File: src/rtl/intcon_pkg.sv
// intcon_pkg: INTCON bit positions and reset value shared by the interrupt controller.
package intcon_pkg;
  localparam int GIE_B  = 7;
  localparam int EEIE_B = 6;
  localparam int T0IE_B = 5;
  localparam int INTE_B = 4;
  localparam int RBIE_B = 3;
  localparam int T0IF_B = 2;
  localparam int INTF_B = 1;
  localparam int RBIF_B = 0;
  localparam logic [7:0] INTCON_RST = 8'h00;
endpackage

File: src/rtl/sync_2ff.sv
// sync_2ff: parameterized-width two-flop synchronizer with synchronous active-low reset.
module sync_2ff #(
  parameter int W = 1
) (
  input  logic         clk_i,
  input  logic         rst_ni,
  input  logic [W-1:0] d_i,
  output logic [W-1:0] q_o
);
  logic [W-1:0] s1_q, s2_q;
  always_ff @(posedge clk_i) begin
    if (!rst_ni) begin
      s1_q <= '0;
      s2_q <= '0;
    end else begin
      s1_q <= d_i;
      s2_q <= s1_q;
    end
  end
  assign q_o = s2_q;
endmodule

File: src/rtl/intcon_ctrl.sv
// intcon_ctrl: INTCON register with flag capture, INT/RB edge detect, GIE arbitration, irq and wake.
module intcon_ctrl
  import intcon_pkg::*;
(
  input  logic       oscIn,
  input  logic       reset,
  input  logic       t0if,
  input  logic       rb0_int,
  input  logic       intedg,
  input  logic [3:0] rb_in,
  input  logic [3:0] rb_tris,
  input  logic       rb_rd,
  input  logic       eeif,
  input  logic       intcon_we,
  input  logic [7:0] intcon_wdata,
  input  logic       int_ack,
  input  logic       retfie,
  output logic [7:0] intcon_q,
  output logic       irq,
  output logic       wake
);
  logic       int_sync, int_prev_q, int_edge, rb_chg, pend;
  logic [3:0] rb_sync, rb_latch_q, rb_latch_d;
  logic [7:0] intcon_d, base;
  logic       irq_q, irq_d, wake_q, wake_d;

  sync_2ff #(.W(1)) u_int_sync (.clk_i(oscIn), .rst_ni(reset), .d_i(rb0_int), .q_o(int_sync));
  sync_2ff #(.W(4)) u_rb_sync  (.clk_i(oscIn), .rst_ni(reset), .d_i(rb_in),   .q_o(rb_sync));

  // Hardware sets are OR-ed over the written value so a set always beats a same-cycle clear.
  always_comb begin
    int_edge   = intedg ? (int_sync & ~int_prev_q) : (~int_sync & int_prev_q);
    rb_chg     = |((rb_sync ^ rb_latch_q) & rb_tris);
    rb_latch_d = rb_rd ? rb_sync : rb_latch_q;
    base       = intcon_we ? intcon_wdata : intcon_q;
    intcon_d   = base | {5'b0, t0if, int_edge, rb_chg};
    intcon_d[GIE_B] = int_ack ? 1'b0 : retfie ? 1'b1 : base[GIE_B];
    pend   = (intcon_q[T0IE_B] & intcon_q[T0IF_B]) | (intcon_q[INTE_B] & intcon_q[INTF_B]) |
             (intcon_q[RBIE_B] & intcon_q[RBIF_B]) | (intcon_q[EEIE_B] & eeif);
    irq_d  = intcon_q[GIE_B] & pend & ~int_ack;
    wake_d = pend;
  end

  always_ff @(posedge oscIn) begin
    if (!reset) begin
      intcon_q   <= INTCON_RST;
      int_prev_q <= 1'b0;
      rb_latch_q <= 4'h0;
      irq_q      <= 1'b0;
      wake_q     <= 1'b0;
    end else begin
      intcon_q   <= intcon_d;
      int_prev_q <= int_sync;
      rb_latch_q <= rb_latch_d;
      irq_q      <= irq_d;
      wake_q     <= wake_d;
    end
  end

  assign irq  = irq_q;
  assign wake = wake_q;
endmodule

File: config.mk
export PLATFORM = ihp-sg13g2
export DESIGN_NAME = intcon_ctrl
export DESIGN_NICKNAME = d
export VERILOG_FILES = /design/src/rtl/intcon_pkg.sv /design/src/rtl/sync_2ff.sv /design/src/rtl/intcon_ctrl.sv
export SDC_FILE = /design/constraint.sdc
export NUM_CORES = 1
export LEC_CHECK = 0
export ABC_CLOCK_PERIOD_IN_PS = 800
export CAP_MARGIN = 20
export CORE_UTILIZATION = 45
export CTS_BUF_LIST = sg13g2_buf_4 sg13g2_buf_8 sg13g2_buf_16
export DETAILED_ROUTE_END_ITERATION = 6
export DONT_BUFFER_PORTS = 1
export HOLD_SLACK_MARGIN = 0.1
export PLACE_DENSITY = 0.66
export SLEW_MARGIN = 40
export SYNTH_ARGS = -nofsm -noshare
export SYNTH_HDL_FRONTEND = slang
export SYNTH_SLANG_ARGS = --single-unit
File: constraint.sdc
create_clock -name oscIn -period 0.8 [get_ports oscIn]
set_input_delay 0.04 -clock oscIn [delete_from_list [all_inputs] [get_ports oscIn]]
set_output_delay 0.04 -clock oscIn [all_outputs]
set_load 0.05 [all_outputs]
==> results.txt, run 1 <==
The floorplan has 16 rows. The flow ran to the end, but the final reports show violations. The total via count in the routed design was 760; the number of sinks handled by clock tree synthesis was 25. The checks that failed: hold timing. Setup violations remaining at the end of the flow were counted as 0.

The worst hold-check slack was -0.0383 ns; the effective utilization at floorplan was 48.1%. Leaving out fill and tap cells, the most frequent cell in the layout is dlygate4sd3_1. Final clock period utilization by the worst path: 95.5%. Buffers placed on the I/O ports in this run total 0.

The internal portion of the total power is 2.11 mW. The initial antenna violation count is 0, and the I/O pin total is 36. Setup repair after global routing left no endpoint under its margin. 0 antenna diodes ended up in the layout.

Summed over all nets, the half-perimeter wirelength after detailed placement is 2250 microns. The run gives 15 as the largest net degree at the start of global routing. Compared with the post-synthesis result, the final layout area differs by 41.7%. Based on the critical path, the design can be clocked at up to 1310 MHz.

The aggregate routed wire length is 3240 microns. The die span in x was 99.3 microns; the worst path required time was 0.88 ns. The run gives 0 as the max-fanout violation count. The kind of capture point of the worst setup path is a flop.

Maximum vdd drop: 6.05 mV. In the final design database the tool counted 183 nets. Counting the buffers created by CTS gives 5. The first detailed-routing pass took 4 iterations.

The design received a total of 0 well taps at floorplan. The die area came out at 9850 sq um. At the pin with the least slew margin, the transition time is 0.231 ns. The run gives 4900 microns as the global-route wire length before repair. STA puts the critical path data arrival time at 0.84 ns. The average instance in the mapped netlist occupies 20.4 sq um.

The share of power burned in registers is 70.9%. In the layout the commonest cells are dlygate4sd3_1 (29), dfrbpq_1 (25), tiehi (25). The tools report the post-synthesis cell type count as 18. The congestion estimate from routability-driven global placement came to 0.473.

Between clock sinks in the finished design, the worst skew comes to 0.00186 ns. For this run the aggregate overflow at the end of global routing stands at 0. The buffer levels on the longest clock path was 2. TritonCTS built the clock tree. The time the final worst path needs with I/O delays and setup came out at 0.764 ns.

Measured against its own limit, the worst slew margin works out to 90.8%. Using the TritonRoute via totals, the vias-per-cell ratio works out to 4.81. The worst min-delay path class is in -> reg. Synthesis produced 91 cells.

The average wire length per cell after detail routing is 20.5 microns. The total area inside the core boundary comes to 3860 sq um. The number of hold violations in the final report is 4, and the synthesis warning total is 1. In the routed design, unresolved DRC markers number 0. The number of global-route vias before repair was 776.

CTS placed an instance of buf_4 at the clock tree root. The worst setup path is launched from an input port. The highest fanout seen on the critical path is 1. The run gives 2 as the total number of H-tree levels. The combinational power share was 9.1%; the number of DRC markers after the initial detailed-route iteration was 36.

The static leakage power is 93.9 nW. Dividing total power by cell area gives a power density of 949 nW/um^2. The later pin in the worst-skew pair is clocked with a latency of 0.19 ns.

Buffers inserted to repair hold after CTS numbered 29. The area of the mapped netlist is 1860 sq um, and the register clock-pin slew on the reported worst setup and hold paths is 0.04 ns. Among all flip-flop cells after synthesis, the most frequent one is dfrbpq_1. The logs give 0 for the final count of pins violating max slew and 65.9% for the portion of the post-synthesis area used by sequential elements. Once detail routing completed, the nets flagged for antenna violations numbered 0. The logs give 0 ns for the post-route setup TNS and 189 for the number of inserted filler cells in the final layout. The die is 99.3 microns tall. The worst setup path is of the in -> reg kind. Synthesis inferred 25 register bits.

The analysis attributes to net switching a power of 0.386 mW. Of the total power, the clock network draws 20.0%. In this run switching power makes up 15.4% of total power. The run gives 4.81% as the combined global-route utilization of all metal layers. Max-cap violations in this run came to 0. After clock tree synthesis, the setup repair step added 0 buffers. Cells with a size suffix above 1 make up 3.80% of the layout.
## registers in the layout, summed over array words and instances, names as in the netlist
signal,flops
intcon_q,8
rb_latch_q,4
u_int_sync.s1_q,1
int_prev_q,1
u_rb_sync.q_o,4
u_rb_sync.s1_q,4
irq,1
u_int_sync.q_o,1
wake,1
## cell families (layout without fill, tap and decap cells)
kind of cell    Yosys count  in the layout  share of synthesized area [%]
compound gates           19             19                           10.2
xor+xnor                  4              4                           3.13
buf+inv                   5             48                           2.15
flops                    25             25                           65.9
mux                       2              2                           1.95
other cells               1             25                          0.391
simple gates             35             35                           16.3
## final timing paths
kind | to | depth (start not counted) | start | slack [ns]
setup / recovery | u_rb_sync.s1_q[0] | 3 | rb_in[0] | 0.04
hold / removal | intcon_q[5] | 2 | intcon_we | -0.04
setup reg to reg | u_int_sync.q_o | 2 | u_int_sync.s1_q | 0.07
hold reg to reg | u_rb_sync.q_o[2] | 1 | u_rb_sync.s1_q[2] | 0.27
## stage by stage
step	power, mW	instances	utilization, %	cell area, sq um	worst slack, ns
floorplan	1.91	115	-	2030	0.117
global placement	1.93	121	53.6	2070	0.141
detailed placement	1.93	121	53.6	2070	0.122
CTS	2.52	158	68.1	2630	0.000563
global route	2.58	158	68.2	2630	0.00730
finish	2.50	158	68.2	2630	0.0364
## timing repair
action	CTS	global route
endpoints found under the hold margin	25	7
gates resized for setup	0	1
endpoints found under the setup margin	0	5
## layer usage
metal	routed length, microns	track usage (%)	vias up
Metal5	0	0	-
Metal2	2040	13.8	318
Metal4	40	0	0
Metal3	1160	6.37	13
Metal1	-	-	429
## final cells by class
| class | instances | area [sq um] | share of cell area (%) |
|---|---|---|---|
| tie | 25 | 181 | 6.89 |
| clock inverter | 3 | 16.3 | 0.620 |
| timing repair buffer | 38 | 539 | 20.5 |
| inverter | 2 | 12.7 | 0.482 |
| sequential | 25 | 1220 | 46.5 |
| multi-input combinational | 60 | 586 | 22.3 |
| clock buffer | 5 | 72.6 | 2.76 |
## cell usage after synthesis, types with 2 or more instances
cell type | n | area share [%]
nand2_1 | 8 | 3.1
o21ai_1 | 2 | 0.98
nor2b_1 | 2 | 0.98
buf_1 | 2 | 0.78
dfrbpq_1 | 25 | 66
xor2_1 | 4 | 3.1
mux2_1 | 2 | 2.0
a22oi_1 | 3 | 1.8
a21oi_1 | 12 | 5.9
nor2_1 | 2 | 0.78
a221oi_1 | 2 | 1.6
inv_1 | 2 | 0.59
nand2b_1 | 9 | 4.4
and2_1 | 12 | 5.9
## power by group through the flow
stage / Combinational (mW) / Sequential (mW) / Clock (mW)
6_report: 0.227 / 1.77 / 0.499
5_1_grt: 0.244 / 1.77 / 0.562
4_1_cts: 0.223 / 1.77 / 0.524
3_5_place_dp: 0.135 / 1.79 / 0
3_3_place_gp: 0.133 / 1.79 / 0
2_1_floorplan: 0.0783 / 1.83 / 0
## critical path: stages
cell and delay [ns]:
dlygate4sd3_1 0.36, and2_1 0.08, dlygate4sd3_1 0.37
Note: power is estimated with default switching activity, not from simulation.
==> inputs of run 2 (changes only) <==
--- a/config.mk
+++ b/config.mk
@@ -8,7 +8,6 @@
 export ABC_CLOCK_PERIOD_IN_PS = 800
 export CAP_MARGIN = 20
 export CORE_UTILIZATION = 45
-export CTS_BUF_LIST = sg13g2_buf_4 sg13g2_buf_8 sg13g2_buf_16
 export DETAILED_ROUTE_END_ITERATION = 6
 export DONT_BUFFER_PORTS = 1
 export HOLD_SLACK_MARGIN = 0.1
==> results.txt, run 2 (synthesized netlist as in run 1, its figures left out) <==
Entering global routing, the biggest net connects 14 pins. Of the cells placed in the final design, the portion with a size suffix greater than 1 is 4.22%. The final count of pins violating max slew is 0. Summed over all layers, the routed wires come to 3590 microns.

STA classifies the critical path startpoint as an input port. The global-route wire length before repair was 5230 microns; the worst path required time was 0.89 ns. After detailed routing, the number of vias per cell comes to 4.84. The finished cells cover 2720 sq um. For the setup slack at placement, the log shows 0.122 ns. During placement, the flow inserted port buffers numbering 0. The worst hold-check slack was 0.260 ns. The critical path is of the in -> reg type. Based on the critical path, the design can be clocked at up to 1250 MHz. The number of global-route vias before repair was 801. TritonCTS built the clock tree. The count of cells in the finished layout, fillers not included, comes to 166. The power per unit of standard cell area works out to 886 nW/um^2. intcon_q holds more flip-flops than any other register.

Critical path arrival: 0.88 ns. Kind of capture point of the worst setup path: a flop. The most common cell after layout, fill and taps aside was dlygate4sd3_1. The library cells used most frequently in the layout, excluding fill and tap cells, are dlygate4sd3_1 (35), dfrbpq_1 (25), tiehi (25).

The clock passes through at most 2 buffers. In this run the static leakage power is 91.1 nW. The effective utilization at floorplan is 48.1%. For this run, design rule violations remaining after detail routing come to 0.

Across all layers, the routed design uses 803 vias. The number of sinks handled by clock tree synthesis is 25. The total setup violations reported at the end of the flow is 0.

After layout, the minimum clock period comes to 0.798 ns. Of the available clock period, the critical path in the final layout requires 99.8%. The clock tree synthesis step divided the H-tree into 2 levels.

In this run the post-CTS setup repair buffer count came out at 0. Between clock sinks in the finished design, the worst skew comes to 0.00474 ns. The tools report the total half-perimeter wirelength after legalization and detailed placement as 2250 microns. 0 antenna diodes ended up in the layout. The area of the core region is 3860 sq um. The number of core rows is 16.

The register with the most flip-flops in the layout has 8 of them. After detailed routing, the average wire length per cell comes to 21.6 microns. The remaining global-route overflow was 0; the number of nets with antenna violations after routing was 0.

Cells fill 70.4% of the core in the end. In the final design database the tool counted 191 nets. The die covers 9850 sq um. The post-route setup TNS is 0 ns, and the combined global-route utilization of all metal layers is 5.28%.

Setup repair after global routing left no endpoint under its margin. The pre-antenna-repair detailed-routing pass consisted of 4 iterations. Routability congestion estimate from global placement: 0.473. TritonCTS created 5 clock buffers. The number of hold violations in the final report was 0. The later pin in the worst-skew pair is clocked with a latency of 0.21 ns. The flow inserted 0 tap cells. Headroom to the max-slew limit came out at 90.7%.

The number of placed cells counting well taps came out at 121. For the pin with the worst max-slew slack, the measured transition is 0.233 ns. The run finished with clean final reports. The first routing iteration left 39 violations.

In this run the cell area measured after placement is 2070 sq um. Worst min-delay path class: in -> reg. The cell at the root of the clock tree was buf_2. Across the run, the number of max-cap violations was 0.

The run gives 2.41 mW as the total power of the final layout. VDD sags by at most 4.38 mV. The max-fanout violation count is 0. The die span in x was 99.3 microns. The highest fanout seen on the critical path works out to 1.

The tools report the setup slack of the critical path after layout as 0.00168 ns. The I/O pin total is 36, and the layout-stage area growth over the synthesis result is 46.4%. In this run the vertical extent of the chip is 99.3 microns. The initial antenna violation count was 0; the register clock-pin slew on the reported worst setup and hold paths was 0.07 ns.
-- run 2: final timing paths --
check / cells past startpoint / slack [ns] / to / start
max: 4 / 0.002 / intcon_q[6] / intcon_wdata[6]
min: 2 / 0.26 / intcon_q[7] / int_ack
max reg2reg: 2 / 0.04 / u_rb_sync.q_o[1] / u_rb_sync.s1_q[1]
min reg2reg: 1 / 0.28 / u_int_sync.q_o / u_int_sync.s1_q
-- run 2: power breakdown --
| part | switching, mW | internal (mW) | total (mW) |
|---|---|---|---|
| sequential | 0.0262 | 1.74 | 1.76 |
| combinational | 0.114 | 0.141 | 0.255 |
| clock | 0.254 | 0.137 | 0.391 |
-- run 2: repair_timing --
item                                    4_1_cts  5_1_grt
hold buffers                                 35        0
endpoints found under the hold margin        25        0
gates resized for setup                       0        2
endpoints found under the setup margin        0        3
-- run 2: metal layers --
layer / routed length (microns) / GRT usage [%] / vias up
Metal3: 1310 / 7.10 / 11
Metal4: 82 / 0 / 0
Metal5: 0 / 0 / -
Metal1: - / - / 445
Metal2: 2190 / 15.0 / 347
-- run 2: layout make-up --
type	count	area, sq um
Clock buffer	5	45.4
Clock inverter	3	16.3
Fill cell	179	1140
Inverter	2	12.7
Multi-Input combinational cell	60	586
Sequential cell	25	1220
Tie cell	25	181
Timing Repair Buffer	46	653
-- run 2: worst max-delay path, cell delays in order --
cell and delay [ns]:
dlygate4sd3_1 0.35, nand2_1 0.05, dlygate4sd3_1 0.38, a21oi_1 0.06
==> inputs of run 3 (changes only) <==
--- a/config.mk
+++ b/config.mk
@@ -5,7 +5,7 @@
 export SDC_FILE = /design/constraint.sdc
 export NUM_CORES = 1
 export LEC_CHECK = 0
-export ABC_CLOCK_PERIOD_IN_PS = 800
+export ABC_CLOCK_PERIOD_IN_PS = 950
 export CAP_MARGIN = 20
 export CORE_UTILIZATION = 45
 export DETAILED_ROUTE_END_ITERATION = 6
==> constraint.sdc (replaced) <==
create_clock -name oscIn -period 0.95 [get_ports oscIn]
set_input_delay 0.0475 -clock oscIn [delete_from_list [all_inputs] [get_ports oscIn]]
set_output_delay 0.0475 -clock oscIn [all_outputs]
set_load 0.05 [all_outputs]
==> results.txt, run 3 (synthesized netlist as in run 1, its figures left out) <==
The worst path in the final design needs a cycle of 0.921 ns, including I/O delays and setup. TritonCTS built the clock tree. The total number of H-tree levels was 2; the aggregate routed wire length was 3720 microns.

The tools report the final count of pins violating max slew as 0. The logs give 197 for the count of nets after finishing and 0 for the number of max-cap violations. The die covers 9850 sq um. Detailed placement finished with a half-perimeter wire length of 2250 microns.

Derived from the worst setup path, the maximum achievable clock frequency is 1090 MHz. In the detailed route, the total length drawn on Metal4 is 82 microns. The tools report the effective utilization at floorplan as 48.1%. The number of antenna diodes in the final layout is 0. After global routing the overflow that remains totals 0.

For the largest net degree at the start of global routing, the log shows 15. The number of nets with antenna violations after routing is 0, and the Metal3 wire length is 1260 microns. The library cell used most frequently in the layout, excluding fill and tap cells, is dlygate4sd3_1. The buffer levels on the longest clock path is 2, and the number of core rows is 16. For this design, the sink count on the clock tree is 25. Using the TritonRoute via totals, the vias-per-cell ratio works out to 4.87. At the later pin of the worst-skew pair, clock insertion delay measures 0.20 ns.

Initial antenna violation count: 0. Dividing the detail-routed wire length by the instance count gives 21.6 microns. Type of origin of the critical path: an input port. On the final layout, the worst clock skew is 0.00599 ns. The max-fanout violation count came out at 0. At the pin with the least slew margin, the transition time is 0.229 ns. Setup total negative slack on the finished layout was measured at 0 ns. For this design the ratio of total power to cell area is 720 nW/um^2. The first global-routing pass estimated 5360 microns of wire. The run gives 806 as the number of global-route vias before repair.

Setup slack on the worst reg-to-reg path comes out at 0.06 ns. In the final layout, the share of cells above drive strength 1 is 5.81%. Tap insertion was completed with 0 tapcells. The worst setup path is of the in -> reg kind. The worst setup path is captured at a flop. The I/O pin total was 36.

In the layout the commonest cells are dlygate4sd3_1 (43), tiehi (25), dfrbpq_1 (22). Routability congestion estimate from global placement: 0.473. The flow ran to the end, and the final reports show no timing, DRC or antenna violations. The tools report the number of hold violations in the final report as 0. The area of the core region is 3860 sq um, and the layout-stage area growth over the synthesis result is 53.1%.

The run gives 88 as the number of DRC markers after the initial detailed-route iteration. Once layout is done, the placed cells without fillers occupy 2840 sq um. The die span in x is 99.3 microns, and the worst slew slack as a fraction of its limit is 90.9%. Across every metal layer, demand over resource in global routing totals 5.38%. After detailed routing, the number of remaining DRC violations is 0.

Setup repair after global routing left no endpoint under its margin. IR analysis of the VDD net gives a maximum drop of 4.61 mV. Total power of the final layout: 2.05 mW.

The min-delay analysis places its worst path in the category in -> reg. The critical path arrival is 1.00 ns. The highest fanout seen on the critical path was 2; the number of search-and-repair iterations in the first detailed-routing pass was 4. The top register by number of flip-flops was intcon_q.

For the static leakage power, the log shows 86.4 nW. Worst hold-check slack: 0.286 ns. The count of buffers from port buffering came out at 0. For this run, the share of the core covered by cells in the final layout is 73.7%. In the finished design, the share of the clock period the worst path needs comes to 97.0%.

The logs give 1.03 ns for the worst path required time and 837 for the total via count in the routed design. Clock tree synthesis inserted a total of 5 buffers. The post-place instance area is 2070 sq um, and the register clock-pin slew on the reported worst setup and hold paths is 0.07 ns. The tools report the Metal2 wire length as 2380 microns. Setup violations remaining at the end of the flow were counted as 0. The height of the chip is 99.3 microns. Routed signal wires occupy layers up through Metal4. The flip-flop count of the largest register, all copies and words added came out at 8. CTS placed an instance of buf_2 at the clock tree root.
==> run 3: cell type report <==
cell class                      count  area, sq um
Sequential cell                    25         1230
Fill cell                         169         1020
Timing Repair Buffer               52          767
Multi-Input combinational cell     60          593
Tie cell                           25          181
Clock buffer                        5         45.4
Clock inverter                      3         16.3
Inverter                            2         10.9
==> run 3: per-layer routing <==
metal | global-route usage (%) | vias to the layer above
Metal1 | - | 457
Metal2 | 16.3 | 364
Metal3 | 6.52 | 16
Metal4 | 0 | 0
Metal5 | 0 | -
==> run 3: metrics by stage <==
step	setup WS [ns]	instances
detailed placement	0.272	121
global placement	0.291	121
CTS	0.0130	168
global route	0.00436	172
floorplan	0.267	115
finish	0.0286	172
==> run 3: power by group <==
group / switching (mW) / internal [mW]
combinational: 0.0970 / 0.133
sequential: 0.0220 / 1.46
clock: 0.217 / 0.115
==> run 3: final timing paths <==
kind                          from                end  cells after the start
setup / recovery           int_ack                irq                      4
hold / removal               reset  u_rb_sync.s1_q[1]                      2
setup reg to reg       intcon_q[7]                irq                      3
hold reg to reg   u_rb_sync.q_o[0]      rb_latch_q[0]                      2
==> run 3: what timing repair did <==
item,4_1_cts,5_1_grt
hold buffers,39,7
endpoints found under the setup margin,0,4
setup buffers,0,0
gates resized for setup,0,5
endpoints found under the hold margin,25,3
==> run 3: worst max-delay path, stage by stage <==
cell	delay, ns
dlygate4sd3_1	0.38
nand3b_1	0.12
dlygate4sd3_1	0.40
a21oi_1	0.06
